## config.mk

```make
export PLATFORM = ihp-sg13g2
export DESIGN_NAME = node_port
export DESIGN_NICKNAME = d
export VERILOG_FILES = /design/src/rtl/node_port_pkg.sv /design/src/rtl/node_port_fifo.sv /design/src/rtl/node_port.sv
export SDC_FILE = /design/constraint.sdc
export NUM_CORES = 1
export LEC_CHECK = 0
export ABC_AREA = 1
export BUFFER_PORTS_ARGS = -buffer_cell sg13g2_buf_1
export CAP_MARGIN = 20
export CORE_ASPECT_RATIO = 0.5
export CORE_MARGIN = 22
export CORE_UTILIZATION = 50
export CTS_CLUSTER_DIAMETER = 40
export CTS_CLUSTER_SIZE = 8
export DETAILED_ROUTE_END_ITERATION = 6
export HOLD_SLACK_MARGIN = 0.08
export PLACE_DENSITY_LB_ADDON = 0.1
export SETUP_SLACK_MARGIN = 0.02
export SLEW_MARGIN = 10
export SYNTH_ARGS = -nofsm -noshare
export SYNTH_HDL_FRONTEND = slang
export SYNTH_SLANG_ARGS = --single-unit
```

## constraint.sdc

```tcl
create_clock -name clock -period 1.62 [get_ports clock]
set_input_delay 0.243 -clock clock [delete_from_list [all_inputs] [get_ports clock]]
set_output_delay 0.243 -clock clock [all_outputs]
set_load 0.03 [all_outputs]
```

## src/rtl/node_port_pkg.sv

```systemverilog
// Shared types and constants for the node network adapter: packet layout,
// flit geometry and the TX/RX state encodings.
package node_port_pkg;

  localparam int unsigned FLITS_PER_PKT = 4;
  localparam int unsigned FLIT_W        = 8;
  localparam int unsigned PKT_W         = FLITS_PER_PKT * FLIT_W;
  localparam int unsigned FLIT_CNT_W    = $clog2(FLITS_PER_PKT);

  typedef struct packed {
    logic [3:0]  src;
    logic [3:0]  dest;
    logic [23:0] data;
  } pkt_t;

  typedef enum logic {
    TX_IDLE,
    TX_SEND
  } tx_state_e;

  typedef enum logic [1:0] {
    RX_IDLE,
    RX_RECV,
    RX_DONE
  } rx_state_e;

  // Most significant flit of a packet word; flits travel MSB first.
  function automatic logic [FLIT_W-1:0] head_flit(input logic [PKT_W-1:0] word);
    return word[PKT_W-1 -: FLIT_W];
  endfunction

endpackage

```

## src/rtl/node_port_fifo.sv

```systemverilog
// Outbound packet queue: DEPTH-entry circular buffer with a separate
// occupancy count so full and empty are never ambiguous.
module node_fifo #(
  parameter int unsigned DEPTH = 4,
  parameter type         T     = logic [31:0]
) (
  input  logic                     clk,
  input  logic                     rst_n,
  input  logic                     wr_i,
  input  T                         wr_data_i,
  input  logic                     pop_i,
  output T                         head_o,
  output logic                     full_o,
  output logic                     empty_o,
  output logic [$clog2(DEPTH):0]   count_o
);

  localparam int unsigned PTR_W = $clog2(DEPTH);
  localparam int unsigned CNT_W = PTR_W + 1;

  T                 mem_q [DEPTH];
  logic [PTR_W-1:0] wr_ptr_q, wr_ptr_d;
  logic [PTR_W-1:0] rd_ptr_q, rd_ptr_d;
  logic [CNT_W-1:0] count_q, count_d;
  logic             full_q, empty_q;
  logic             wr_ok_c, pop_ok_c;

  // Fullness is judged on the pre-edge state, so a write to a full queue
  // is dropped even when a pop happens on the same edge.
  always_comb begin
    wr_ok_c  = wr_i && !full_q;
    pop_ok_c = pop_i && !empty_q;
    wr_ptr_d = wr_ok_c  ? wr_ptr_q + PTR_W'(1) : wr_ptr_q;
    rd_ptr_d = pop_ok_c ? rd_ptr_q + PTR_W'(1) : rd_ptr_q;
    count_d  = count_q + CNT_W'(wr_ok_c) - CNT_W'(pop_ok_c);
  end

  always_ff @(posedge clk or negedge rst_n) begin
    if (!rst_n) begin
      wr_ptr_q <= '0;
      rd_ptr_q <= '0;
      count_q  <= '0;
      full_q   <= 1'b0;
      empty_q  <= 1'b1;
    end else begin
      wr_ptr_q <= wr_ptr_d;
      rd_ptr_q <= rd_ptr_d;
      count_q  <= count_d;
      full_q   <= (count_d == CNT_W'(DEPTH));
      empty_q  <= (count_d == '0);
    end
  end

  always_ff @(posedge clk) begin
    if (wr_ok_c) begin
      mem_q[wr_ptr_q] <= wr_data_i;
    end
  end

  assign head_o  = mem_q[rd_ptr_q];
  assign full_o  = full_q;
  assign empty_o = empty_q;
  assign count_o = count_q;

endmodule

```

## src/rtl/node_port.sv

```systemverilog
// Node network adapter: queues packets from the node, serialises them into
// four MSB-first flits outbound and reassembles inbound flits into packets.
// NODE_PORT_BYPASS_EN lets a packet skip an empty queue when TX is idle.
module node_port
  import node_port_pkg::*;
#(
  parameter int          NODEID = 0,
  parameter int unsigned DEPTH  = 4
) (
  input  logic              clock,
  input  logic              reset_n,
  input  pkt_t              pkt_in,
  input  logic              pkt_in_avail,
  output logic              cQ_full,
  output pkt_t              pkt_out,
  output logic              pkt_out_avail,
  input  logic              free_outbound,
  output logic              put_outbound,
  output logic [FLIT_W-1:0] payload_outbound,
  output logic              free_inbound,
  input  logic              put_inbound,
  input  logic [FLIT_W-1:0] payload_inbound
);

  localparam logic [FLIT_CNT_W-1:0] LAST_FLIT = FLIT_CNT_W'(FLITS_PER_PKT - 1);
  localparam int unsigned           TAIL_W    = PKT_W - FLIT_W;

  pkt_t                fifo_head;
  logic                fifo_full, fifo_empty;
  logic [$clog2(DEPTH):0] fifo_count;
  logic                fifo_wr_c, pop_c, bypass_c, load_c, start_ok_c;
  pkt_t                load_pkt_c;

  tx_state_e             tx_state_q, tx_state_d;
  logic [FLIT_CNT_W-1:0] tx_cnt_q, tx_cnt_d;
  logic [PKT_W-1:0]      shift_q, shift_d;
  logic                  put_q, put_d;
  logic [FLIT_W-1:0]     payload_q, payload_d;

  rx_state_e             rx_state_q, rx_state_d;
  logic [FLIT_CNT_W-1:0] rx_cnt_q, rx_cnt_d;
  logic [PKT_W-1:0]      acc_q, acc_d;
  pkt_t                  pkt_out_q, pkt_out_d;
  logic                  avail_q, avail_d;
  logic                  free_in_q, free_in_d;
  logic                  rx_abort_c;

`ifdef NODE_PORT_BYPASS_EN
  assign bypass_c = pkt_in_avail && fifo_empty && (tx_state_q == TX_IDLE) && free_outbound;
`else
  assign bypass_c = 1'b0;
`endif

  assign fifo_wr_c = pkt_in_avail && !bypass_c;

  node_fifo #(
    .DEPTH (DEPTH),
    .T     (pkt_t)
  ) u_fifo (
    .clk       (clock),
    .rst_n     (reset_n),
    .wr_i      (fifo_wr_c),
    .wr_data_i (pkt_in),
    .pop_i     (pop_c),
    .head_o    (fifo_head),
    .full_o    (fifo_full),
    .empty_o   (fifo_empty),
    .count_o   (fifo_count)
  );

  // TX next state: a new packet may start from idle or straight after the
  // last flit of the previous one, which keeps back-to-back packets gapless.
  always_comb begin
    tx_state_d = tx_state_q;
    tx_cnt_d   = tx_cnt_q;
    shift_d    = shift_q;
    put_d      = 1'b0;
    payload_d  = '0;
    pop_c      = 1'b0;
    load_c     = 1'b0;
    load_pkt_c = fifo_head;
    start_ok_c = !fifo_empty && free_outbound;

    case (tx_state_q)
      TX_IDLE: begin
        if (bypass_c) begin
          load_c     = 1'b1;
          load_pkt_c = pkt_in;
        end else if (start_ok_c) begin
          load_c = 1'b1;
          pop_c  = 1'b1;
        end
      end
      TX_SEND: begin
        if (tx_cnt_q != LAST_FLIT) begin
          tx_cnt_d  = tx_cnt_q + FLIT_CNT_W'(1);
          shift_d   = {shift_q[TAIL_W-1:0], FLIT_W'(0)};
          put_d     = 1'b1;
          payload_d = shift_q[TAIL_W-1 -: FLIT_W];
        end else if (start_ok_c) begin
          load_c = 1'b1;
          pop_c  = 1'b1;
        end else begin
          tx_state_d = TX_IDLE;
          tx_cnt_d   = '0;
        end
      end
      default: tx_state_d = TX_IDLE;
    endcase

    if (load_c) begin
      tx_state_d = TX_SEND;
      tx_cnt_d   = '0;
      shift_d    = load_pkt_c;
      put_d      = 1'b1;
      payload_d  = head_flit(load_pkt_c);
    end
  end

  always_ff @(posedge clock or negedge reset_n) begin
    if (!reset_n) begin
      tx_state_q <= TX_IDLE;
      tx_cnt_q   <= '0;
      shift_q    <= '0;
      put_q      <= 1'b0;
      payload_q  <= '0;
    end else begin
      tx_state_q <= tx_state_d;
      tx_cnt_q   <= tx_cnt_d;
      shift_q    <= shift_d;
      put_q      <= put_d;
      payload_q  <= payload_d;
    end
  end

  // RX next state: a missing flit mid-packet discards the partial packet.
  // free_inbound stays low through the delivery strobe cycle.
  always_comb begin
    rx_state_d = rx_state_q;
    rx_cnt_d   = rx_cnt_q;
    acc_d      = acc_q;
    pkt_out_d  = pkt_out_q;
    avail_d    = 1'b0;
    rx_abort_c = 1'b0;

    case (rx_state_q)
      RX_IDLE: begin
        if (put_inbound) begin
          acc_d      = {acc_q[TAIL_W-1:0], payload_inbound};
          rx_cnt_d   = FLIT_CNT_W'(1);
          rx_state_d = RX_RECV;
        end
      end
      RX_RECV: begin
        if (put_inbound) begin
          acc_d = {acc_q[TAIL_W-1:0], payload_inbound};
          if (rx_cnt_q == LAST_FLIT) begin
            rx_state_d = RX_DONE;
            rx_cnt_d   = '0;
          end else begin
            rx_cnt_d = rx_cnt_q + FLIT_CNT_W'(1);
          end
        end else begin
          rx_abort_c = 1'b1;
          rx_state_d = RX_IDLE;
          rx_cnt_d   = '0;
        end
      end
      RX_DONE: begin
        pkt_out_d  = acc_q;
        avail_d    = 1'b1;
        rx_state_d = RX_IDLE;
      end
      default: rx_state_d = RX_IDLE;
    endcase

    free_in_d = (rx_state_d == RX_IDLE) && (rx_state_q != RX_DONE);
  end

  always_ff @(posedge clock or negedge reset_n) begin
    if (!reset_n) begin
      rx_state_q <= RX_IDLE;
      rx_cnt_q   <= '0;
      acc_q      <= '0;
      pkt_out_q  <= '0;
      avail_q    <= 1'b0;
      free_in_q  <= 1'b1;
    end else begin
      rx_state_q <= rx_state_d;
      rx_cnt_q   <= rx_cnt_d;
      acc_q      <= acc_d;
      pkt_out_q  <= pkt_out_d;
      avail_q    <= avail_d;
      free_in_q  <= free_in_d;
    end
  end

  assign cQ_full          = fifo_full;
  assign put_outbound     = put_q;
  assign payload_outbound = payload_q;
  assign pkt_out          = pkt_out_q;
  assign pkt_out_avail    = avail_q;
  assign free_inbound     = free_in_q;

`ifndef SYNTHESIS
  // Simulation-only traces for dropped writes, aborted receives and foreign sources.
  always_ff @(posedge clock) begin
    if (reset_n) begin
      if (pkt_in_avail && fifo_full) begin
        $display("node_port %0d: warning: queue full (%0d), packet %08h dropped",
                 NODEID, fifo_count, pkt_in);
      end
      if (rx_abort_c) begin
        $display("node_port %0d: warning: inbound packet truncated, discarded", NODEID);
      end
      if (load_c && (load_pkt_c.src != 4'(NODEID))) begin
        $display("node_port %0d: warning: outbound packet %08h has src %0d",
                 NODEID, load_pkt_c, load_pkt_c.src);
      end
    end
  end
`endif

endmodule

```

Yosys cells after proc, flatten, opt, wreduce, memory -nomap -nowiden
Memories as Yosys holds them, arrays and structs flattened.
Index checks and enable logic that the tools add are counted.
W data, S select, Z words.
{"block": "totals", "mem_bits_rw": 128, "memories": 1, "output_inout_bits": 44, "reg_bits": 115, "word_cells": 81}
{"block": "classes", "mux": 30, "eq_ne": 8, "n_addsub": 6, "n_reduce_logical": 17, "bitwise": 1}
{"name": "u_fifo.mem_q", "words": 4, "word_bits": 32, "rd": 1, "rd_clocked_by_memory_dff": 0, "write_ports": 1, "line_no": "node_port_fifo.sv:21", "source": "T mem_q [DEPTH];"}
{"operator": "$mux W24", "n": 3}
{"operator": "$mux W8", "n": 3}
{"operator": "$mux W2", "n": 10}
{"operator": "$mux W1", "n": 11}
{"operator": "$add A2 B1 Y2 const B", "n": 4}
{"operator": "$pmux W2 S2", "n": 2}
{"operator": "$reduce_and A2 Y1", "n": 4}
{"operator": "$ne A2 B2 Y1 const B", "n": 3}
{"operator": "$reduce_bool A2 Y1", "n": 3}
{"operator": "$eq A2 B2 Y1 const B", "n": 2}
{"operator": "$logic_and A1 B1 Y1", "n": 4}
{"operator": "$logic_not A2 Y1", "n": 2}
{"operator": "$add A3 B1 Y3", "n": 1}
{"operator": "$eq A3 B3 Y1 const B", "n": 1}
{"operator": "$logic_not A3 Y1", "n": 1}
{"operator": "$ne A3 B1 Y1 const B", "n": 1}
{"operator": "$sub A3 B1 Y3", "n": 1}
{"operator": "$eq A2 B1 Y1 const B", "n": 1}
{"operator": "$logic_not A1 Y1", "n": 2}
{"operator": "$pmux W1 S2", "n": 1}
{"operator": "$reduce_or A2 Y1", "n": 1}
{"operator": "$not A1 Y1", "n": 1}

Longest topological paths before layout
Gate-level depths: netlist of run 1.
{"block": "logic_depth", "ltp_word": 8, "depth_mapped": 11}

Cells and area by module
A second synthesis of run 1 with hierarchy kept.
{"block": "unflattened", "cells_unflattened": 1102, "hier_area_um2": 19396.5}
{"module": "node_fifo", "instances": 1, "seq_area_each_um2": 6711.5, "cells_per_inst": 686, "area_each_um2": 11650.9}
{"module": "node_port", "instances": 1, "seq_area_each_um2": 5143.8, "cells_per_inst": 416, "area_each_um2": 7745.7}

Worst setup path after synthesis of run 1
OpenSTA, ideal clock, no wires.
{"block": "synth_path", "path_kind": "register to register", "start": "register, netlist name put_outbound", "end": "register shift_q[19]", "path_buffers": 3, "path_stages_with_launch": 9, "setup_time_ns": 0.122, "slack_ns": 0.628, "t_required_ns": 1.498, "synth_period_minus_slack_ns": 0.992, "t_arrival_ns": 0.870, "cell_sequence": "dfrbpq_1 > nand2_2 > buf_8 > inv_2 > nor2_1 > buf_4 > buf_8 > a22oi_1 > nand2_1"}
{"element": "end signal, assigned", "line_no": "node_port.sv:130", "source": "shift_q <= shift_d;"}
{"element": "end, declared", "line_no": "node_port.sv:36", "source": "logic [PKT_W-1:0] shift_q, shift_d;"}

Worst setup path after layout of run 1
{"block": "layout_path", "start": "register u_fifo.rd_ptr_q[1]", "end": "register payload_q[3] (netlist: payload_outbound[3])"}
{"block": "layout_between", "elab_chain_cells": 2}
{"element": "start, declared", "line_no": "node_port_fifo.sv:23", "source": "logic [PTR_W-1:0] rd_ptr_q, rd_ptr_d;"}
{"element": "start signal, assigned", "line_no": "node_port_fifo.sv:47", "source": "rd_ptr_q <= rd_ptr_d;"}
{"element": "$mem_v2 Z4 W32"}
{"element": "$mux W8", "line_no": "node_port.sv:111", "source": "if (load_c) begin"}
{"element": "via payload_d[3]", "line_no": "node_port.sv:38", "source": "logic [FLIT_W-1:0] payload_q, payload_d;"}
{"element": "end signal, assigned", "line_no": "node_port.sv:132", "source": "payload_q <= payload_d;"}
{"element": "end, declared", "line_no": "node_port.sv:38"}
The timed path passes the listed nets, and every way through them passes these cells.
A chain may end at the register's enable or synchronous reset.

==> metrics.md, run 1 <==
| Metric | Value |
|---|---|
| Area of all sequential standard cells | `approximately 0.012 mm^2` |
| Vias in the first global route | `between 8000 and 9000` |
| Critical-path cell list | `buf_1 -> buf_1 -> buf_1 -> a21oi_1 -> o21ai_1 -> nand3_1 -> o21ai_1` |
| Max_cap viols | `0` |
| Sink Count | `about 240` |
| Routed vias/inst | `between 5 and 6` |
| Post-CTS Hold Buffers | `0` |
| Post-DR wirelength/cell | `22.8 um` |
| Hold_ws | `between 0.1 and 0.15 ns` |
| Non-filler cells, final | `between 1000 and 1500` |
| Total die area | `0.0584 mm^2` |
| Yosys cell types | `25` |
| # IOs | `slightly below 90` |
| Power density over the cells | `981 mW/mm^2` |
| CTS tree | `done` |
| CTS resizes | `0` |
| Largest net degree at the start of global routing | `9` |
| Clk root buf | `buf_8` |
| Final core utilization | `about three fifths` |
| Clk buf depth | `3` |
| Leakage power | `1030 nW` |
| Slowest Stage Delay on Critical Path | `around 0.27 ns` |
| Synth Cell Area | `0.0191 mm^2` |
| Yosys warnings | `1` |
| Startpoint types | `register` |
| Clk slew on worst S/H paths | `approximately 0.030 ns` |
| Clk_skew | `~0.0075 ns` |
| Hold Crit Class | `primary input to register` |
| Core ar. | `approximately 0.038 mm^2` |
| Period minus WS final | `about 1.3 ns` |
| Arr. time, crit path | `1.47 ns` |
| Crit. End Element | `register` |
| First-pass DRT Iterations | `4` |
| IO buf count | `88` |
| Residual DRC count | `0` |
| # Taps | `0` |
| Yosys reg bits | `242` |
| Final hold vios | `0` |
| Status | `finished, final reports clean` |
| Share of cells above drive strength 1 | `around 6.1%` |
| Die height | `roughly 180 um` |
| Ranking of synthesized cells by area | `dfrbpq_1, o21ai_1, nand2_1, a21oi_1, inv_1` |
| DP Area | `about 0.021 mm^2` |
| Max Clk Rate | `about 760 MHz` |
| H-tree levels | `3` |
| Remaining antenna violation count | `0` |
| Slowest cell on crit path | `dfrbpq_1` |
| Latest clock arrival within the worst-skew pair | `around 0.3 ns` |
| Cell repeated most along the worst path | `buf_1` |
| Initial antenna violation count | `0` |
| Mean Syn Cell Area | `between 15 and 20 um^2` |
| Slew headroom | `between 80 and 90%` |
| Sequential-to-total area share from yosys stat | `about 62%` |
| Row count | `36` |
| RSZ-0062 raised after global routing | `false` |
| Total negative slack | `0 ns` |
| WS Path Type | `register to register` |
| Final worst-path cycle share | `approximately four fifths` |
| Final wirelength | `between 30000 and 40000 um` |
| Dpl hpwl | `between 20000 and 30000 um` |
| Post-synth top area share | `62.0%` |
| Overall routing resource usage | `around 7.4%` |
| CTS buffer count | `42` |
| Chip width | `321 um` |
| GPL Wtd Cong | `roughly 0.47` |
| First-pass GRT wire length | `52800 um` |
| Final nets | `around 1500` |
| Maximum fanout along the worst path | `8` |
| Peak supply drop | `between 0.03 and 0.04 V` |
| Worst slew pin tran | `around 0.38 ns` |
| Pins over their fanout limit | `0` |
| GR Overflow Total | `0` |
| N_diodes | `0` |
| Worst Path Required | `between 1.5 and 2 ns` |
| Setup violations, final | `0` |
| Post-synthesis cell count | `1115` |
| Design area | `about 0.023 mm^2` |
| Vias | `7884` |
| Placed insts | `about 1400` |
| Count of pins over their slew limit | `0` |
| Post-CTS Setup Inserts | `0` |
| Post-synth top area cell | `dfrbpq_1` |
| Area of the multi-input gates | `between 0.005 and 0.006 mm^2` |
| # fillers | `between 1500 and 2000` |
| DR iter-0 viols | `290` |
| Area Overhead vs Synth | `21.1%` |
| Initial Util | `50.9%` |
## where the power goes
part | internal, W | switching, W
registers | 0.0113 | 0.000743
logic | 0.00163 | 0.00310
clock network | 0.00405 | 0.00192
total | 0.0170 | 0.00576
## sequential cells by signal, summed over array words and instances (netlist names)
register	count
payload_outbound	8
u_fifo.mem_q	128
u_fifo.wr_ptr_q	2
u_fifo.rd_ptr_q	2
pkt_out	32
free_inbound	1
u_fifo.count_o	3
u_fifo.empty_o	1
u_fifo.full_o	1
shift_q	24
acc_q	32
tx_cnt_q	2
put_outbound	1
rx_cnt_q	2
pkt_out_avail	1
rx_state_q	2
## kinds of logic after synthesis
group,synth area share (%)
compound gates,16.5
simple gates,11.6
mux,0.759
other cells,0.0380
buf+inv,8.55
xor+xnor,0.531
flops,62.0
## final timing paths
kind                                           from                  end  slack [ns]  depth (start not counted)
worst max-delay path             u_fifo.rd_ptr_q[1]  payload_outbound[3]        0.31                          7
worst min-delay path             payload_inbound[4]             acc_q[4]        0.12                          3
worst max register to register   u_fifo.rd_ptr_q[1]  payload_outbound[3]        0.31                          7
worst min register to register  u_fifo.mem_q[0][15]  u_fifo.mem_q[0][15]        0.29                          2
max in group asynchronous                   reset_n           pkt_out[4]        0.85                          3
min in group asynchronous                   reset_n            acc_q[22]        0.47                          2
## cells in the final DEF (no fill, tap or decap), types with 40 or more instances in the layout
cell / Yosys / final
nand3_1: 46 / 46
inv_1: 145 / 152
tiehi: 1 / 128
buf_1: 18 / 212
nand2_1: 187 / 187
dfrbpq_1: 242 / 242
o21ai_1: 241 / 241
a21oi_1: 95 / 95
buf_16: 0 / 40
nor2_1: 41 / 41
## worst max-delay path: cells and delay by family, from the launching register on
family / cells / cell delay, ns
buf+inv: 3 / 0.59
flops: 1 / 0.27
compound gates: 3 / 0.21
simple gates: 1 / 0.11
## layer usage
layer	track usage, %	vias to the layer above	wire [um]
Metal5	0	-	14
Metal3	11.9	85	14400
Metal4	0	2	454
Metal1	-	4367	-
Metal2	18.6	3430	18500
## final cells by class
cell class              instances  area share (%)
flip-flops and latches        242            51.2
tie cells                     128            4.01
inverters                     150            3.58
repair buffers                232            7.73
clock inverters                12           0.337
clock buffers                  50            8.85
multi-input cells             649            24.3
## metrics by stage
| stage | power (W) | worst slack, ns |
|---|---|---|
| floorplan | 0.0153 | 0.628 |
| global placement | 0.0167 | 0.324 |
| detailed placement | 0.0168 | 0.267 |
| CTS | 0.0228 | 0.317 |
| global route | 0.0238 | 0.169 |
| finish | 0.0227 | 0.313 |
## synthesized netlist by cell type
cell type / count
inv_2: 4
nor2b_1: 4
inv_4: 1
nor2_2: 1
mux2_1: 8
nand3_1: 46
buf_4: 27
dfrbpq_1: 242
nand2b_1: 1
a21o_1: 2
a21oi_1: 95
nor3_1: 1
a22oi_1: 7
o21ai_1: 241
tiehi: 1
buf_1: 18
xnor2_1: 6
nand2_2: 7
inv_1: 145
nor2b_2: 1
nand2_1: 187
buf_8: 2
buf_2: 26
xor2_1: 1
nor2_1: 41
Power figures use the tool's default switching activity.
==> inputs of run 2 (changes only) <==
--- a/config.mk
+++ b/config.mk
@@ -5,7 +5,7 @@
 export SDC_FILE = /design/constraint.sdc
 export NUM_CORES = 1
 export LEC_CHECK = 0
-export ABC_AREA = 1
+export ABC_AREA = 0
 export BUFFER_PORTS_ARGS = -buffer_cell sg13g2_buf_1
 export CAP_MARGIN = 20
 export CORE_ASPECT_RATIO = 0.5
==> constraint.sdc (replaced) <==
create_clock -name clock -period 1.2 [get_ports clock]
set_input_delay 0.18 -clock clock [delete_from_list [all_inputs] [get_ports clock]]
set_output_delay 0.18 -clock clock [all_outputs]
set_load 0.03 [all_outputs]
==> run 2 against run 1 <==
  * Total power up 45%
  * Sequential power up 43%
  * Largest cell class unchanged
  * Critical path depth down 1
==> metrics.md, run 2 <==
| Metric | Value |
|---|---|
| Status | `finished, final reports clean (unchanged)` |
| Worst Path Required | `1.37 ns (was 1.79 ns)` |
| Yosys warnings | `1 (unchanged)` |
| # IOs | `89 (unchanged)` |
| Metal4 routed WL | `287 um (was 454 um)` |
| Clk_skew | `0.00956 ns (was 0.00754 ns)` |
| Clock network power share | `24.1% (was 26.3%)` |
| Worst setup margin | `0.128 ns (was 0.313 ns)` |
| WS Path Type | `register to register (unchanged)` |
| First-pass DRT Iterations | `4 (unchanged)` |
| Most flops, register | `u_fifo.mem_q (unchanged)` |
| Clk slew on worst S/H paths | `0.02 ns (was 0.03 ns)` |
| Reg2reg end | `shift_q[23] (was payload_outbound[3])` |
| CTS resizes | `0 (unchanged)` |
| Slew headroom | `89.0% (was 84.8%)` |
| Period minus WS final | `1.07 ns (was 1.31 ns)` |
| Final hold vios | `0 (unchanged)` |
| Leakage power | `1070 nW (was 1030 nW)` |
| RSZ-0062 raised after global routing | `false (unchanged)` |
| CP endpoint | `shift_q[23] (was payload_outbound[3])` |
| Design area | `0.0231 mm^2 (was 0.0232 mm^2)` |
| Switching Fraction | `21.7% (was 25.3%)` |
| Internal Power | `0.0259 W (was 0.0170 W)` |
| Final nets | `1058 (was 1490)` |
| Ranking of synthesized cells by area | `dfrbpq_1, mux2_1, mux4_1, nand2_1, buf_8 (was dfrbpq_1, o21ai_1, nand2_1, a21oi_1, inv_1)` |
| Synth Cell Area | `0.0188 mm^2 (was 0.0191 mm^2)` |
| Clk buf depth | `3 (unchanged)` |
| Mean Syn Cell Area | `26.9 um^2 (was 17.1 um^2)` |
| IO buf count | `88 (unchanged)` |
| Power density over the cells | `1430 mW/mm^2 (was 981 mW/mm^2)` |
| Most frequent cells in the layout | `dfrbpq_1, mux2_1, buf_1 (was dfrbpq_1, o21ai_1, buf_1)` |
| Final core utilization | `61.9% (was 61.7%)` |
| Largest net degree at the start of global routing | `9 (unchanged)` |
| First-pass GRT wire length | `46200 um (was 52800 um)` |
| Core ar. | `0.0372 mm^2 (was 0.0376 mm^2)` |
| Sequential-to-total area share from yosys stat | `63.2% (was 62.0%)` |
| Commonest non-fill, non-tap cell in the layout | `dfrbpq_1 (unchanged)` |
| Remaining antenna violation count | `0 (unchanged)` |
| Commonest cells in the synthesized netlist | `dfrbpq_1, mux2_1, nand2_1 (was dfrbpq_1, o21ai_1, nand2_1)` |
| Comb pwr share | `23.7% (was 20.8%)` |
| CP startpoint | `tx_cnt_q[0] (was u_fifo.rd_ptr_q[1])` |
| Initial Util | `50.4% (was 50.9%)` |
| Die height | `181 um (was 182 um)` |
| Peak supply drop | `0.0149 V (was 0.0302 V)` |
| Startpoint types | `register (unchanged)` |
| Post-synth top area share | `63.2% (was 62.0%)` |
| Post-synth top flop | `dfrbpq_1 (unchanged)` |
| Metal2 Wirelength | `15400 um (was 18500 um)` |
| Most numerous cell in the Yosys netlist | `dfrbpq_1 (unchanged)` |
| Largest register FFs | `128 (unchanged)` |
| R2R cell count | `6 (was 7)` |
| Chip width | `318 um (was 321 um)` |
| Yosys cell types | `32 (was 25)` |
| CTS tree | `done (unchanged)` |
| Worst slew pin tran | `0.275 ns (was 0.380 ns)` |
| Pre-CTS WS | `0.0768 ns (was 0.267 ns)` |
| Clk root buf | `buf_8 (unchanged)` |
| Flop2flop setup slack | `0.13 ns (was 0.31 ns)` |
| # Taps | `0 (unchanged)` |
| Hold Crit Class | `primary input to register (unchanged)` |
| Area Overhead vs Synth | `22.8% (was 21.1%)` |
| Initial antenna violation count | `0 (unchanged)` |
| Residual DRC count | `0 (unchanged)` |
| Max_cap viols | `0 (unchanged)` |
| CTS buffer count | `42 (unchanged)` |
| Total negative slack | `0 ns (unchanged)` |
| GR Overflow Total | `0 (unchanged)` |
| Maximum fanout along the worst path | `8 (unchanged)` |
| Arr. time, crit path | `1.25 ns (was 1.47 ns)` |
| Total die area | `0.0576 mm^2 (was 0.0584 mm^2)` |
| Sw Pwr | `0.00718 W (was 0.00576 W)` |
| Max Clk Rate | `933 MHz (was 765 MHz)` |
| Crit. End Element | `register (unchanged)` |
| Post-synth top area cell | `dfrbpq_1 (unchanged)` |
| Overall routing resource usage | `6.68% (was 7.43%)` |
| DP Area | `0.0208 mm^2 (was 0.0210 mm^2)` |
| Dpl hpwl | `21500 um (was 25800 um)` |
| Count of pins over their slew limit | `0 (unchanged)` |
| Final wirelength | `28900 um (was 33300 um)` |
| Row count | `36 (unchanged)` |
| Metal3 wire len | `13200 um (was 14400 um)` |
| Post-synthesis cell count | `699 (was 1115)` |
| DR iter-0 viols | `222 (was 290)` |
| GPL Wtd Cong | `0.502 (was 0.473)` |
| Pins over their fanout limit | `0 (unchanged)` |
| Sequential share of power | `52.2% (was 52.9%)` |
| Vias in the first global route | `6870 (was 8253)` |
| Yosys reg bits | `242 (unchanged)` |
| Sink Count | `242 (unchanged)` |
| Final worst-path cycle share | `89.4% (was 80.7%)` |
| Routed vias/inst | `5.79 (was 5.39)` |
| N_diodes | `0 (unchanged)` |
| R2R Path Start | `tx_cnt_q[0] (was u_fifo.rd_ptr_q[1])` |
| Post-DR wirelength/cell | `28.1 um (was 22.8 um)` |
| H-tree levels | `3 (unchanged)` |
| Vias | `5952 (was 7884)` |
| Latest clock arrival within the worst-skew pair | `0.30 ns (about the same)` |
| Setup violations, final | `0 (unchanged)` |
| Share of cells above drive strength 1 | `11.4% (was 6.08%)` |
[run 2: worst min-delay path by stage]
stage / cells after the start / startpoint / end / slack [ns]
floorplan: 1 / rx_cnt_q[0] / rx_cnt_q[0] / 0.27
global placement: 2 / shift_q[1] / shift_q[9] / 0.28
detailed placement: 2 / shift_q[0] / shift_q[8] / 0.28
CTS: 2 / payload_inbound[2] / acc_q[2] / 0.08
global route: 2 / payload_inbound[7] / acc_q[7] / 0.08
finish: 2 / payload_inbound[2] / acc_q[2] / 0.1
[run 2: per-layer routing]
metal	vias up	part of all wire (%)	global-route usage [%]
Metal1	3226	-	-
Metal2	2678	53	15.9
Metal3	45	46	11.3
Metal4	3	0.99	0.0817
Metal5	-	0.028	0
[run 2: critical path, stage by stage, from the launching register on]
cell and delay (ns):
dfrbpq_1 0.22, nand2_2 0.10, and2_1 0.19, buf_1 0.18, buf_1 0.11, a21oi_1 0.08
a22oi_1 0.06
[run 2: cells by family (layout without fill, tap and decap cells)]
| family | Yosys count | after routing | synth area share, % |
|---|---|---|---|
| xor gates and xnor gates | 7 | 7 | 0.541 |
| buffers and inverters | 80 | 282 | 4.14 |
| and+or+nand+nor | 81 | 81 | 3.60 |
| AOI/OAI and AO/OA | 63 | 63 | 3.34 |
| DFF | 242 | 242 | 63.2 |
| muxes | 225 | 225 | 25.2 |
| other | 1 | 128 | 0.0387 |
[run 2: power groups by stage]
stage / logic (W) / clock network, W / registers, W
after detailed placement: 0.00784 / 0 / 0.0174
after CTS: 0.00792 / 0.00810 / 0.0173
after floorplan: 0.00549 / 0 / 0.0174
final: 0.00783 / 0.00797 / 0.0172
after global placement: 0.00776 / 0 / 0.0173
after global routing: 0.00849 / 0.00840 / 0.0175
[run 2: repair_timing]
action                                 CTS  global route
endpoints found under the hold margin    9             0
hold buffers                             7             0
setup buffers                            0             1
setup endpoints to repair                0             1
[run 2: metrics by stage]
| stage | cells | hold WS [ns] | power, W |
|---|---|---|---|
| detailed placement | 961 | 0.283 | 0.0252 |
| CTS | 1027 | 0.0817 | 0.0333 |
| floorplan | 826 | 0.274 | 0.0229 |
| finish | 1028 | 0.0992 | 0.0330 |
| global route | 1028 | 0.0816 | 0.0344 |
| global placement | 961 | 0.281 | 0.0251 |
[run 2: cell type report]
| type | instances | area (um^2) |
|---|---|---|
| sequential | 242 | 11900 |
| clock inverter | 9 | 59.9 |
| fill | 1736 | 14200 |
| tie | 128 | 929 |
| inverter | 33 | 180 |
| multi-input combinational | 376 | 6130 |
| timing repair buffer | 190 | 1850 |
| clock buffer | 50 | 2050 |
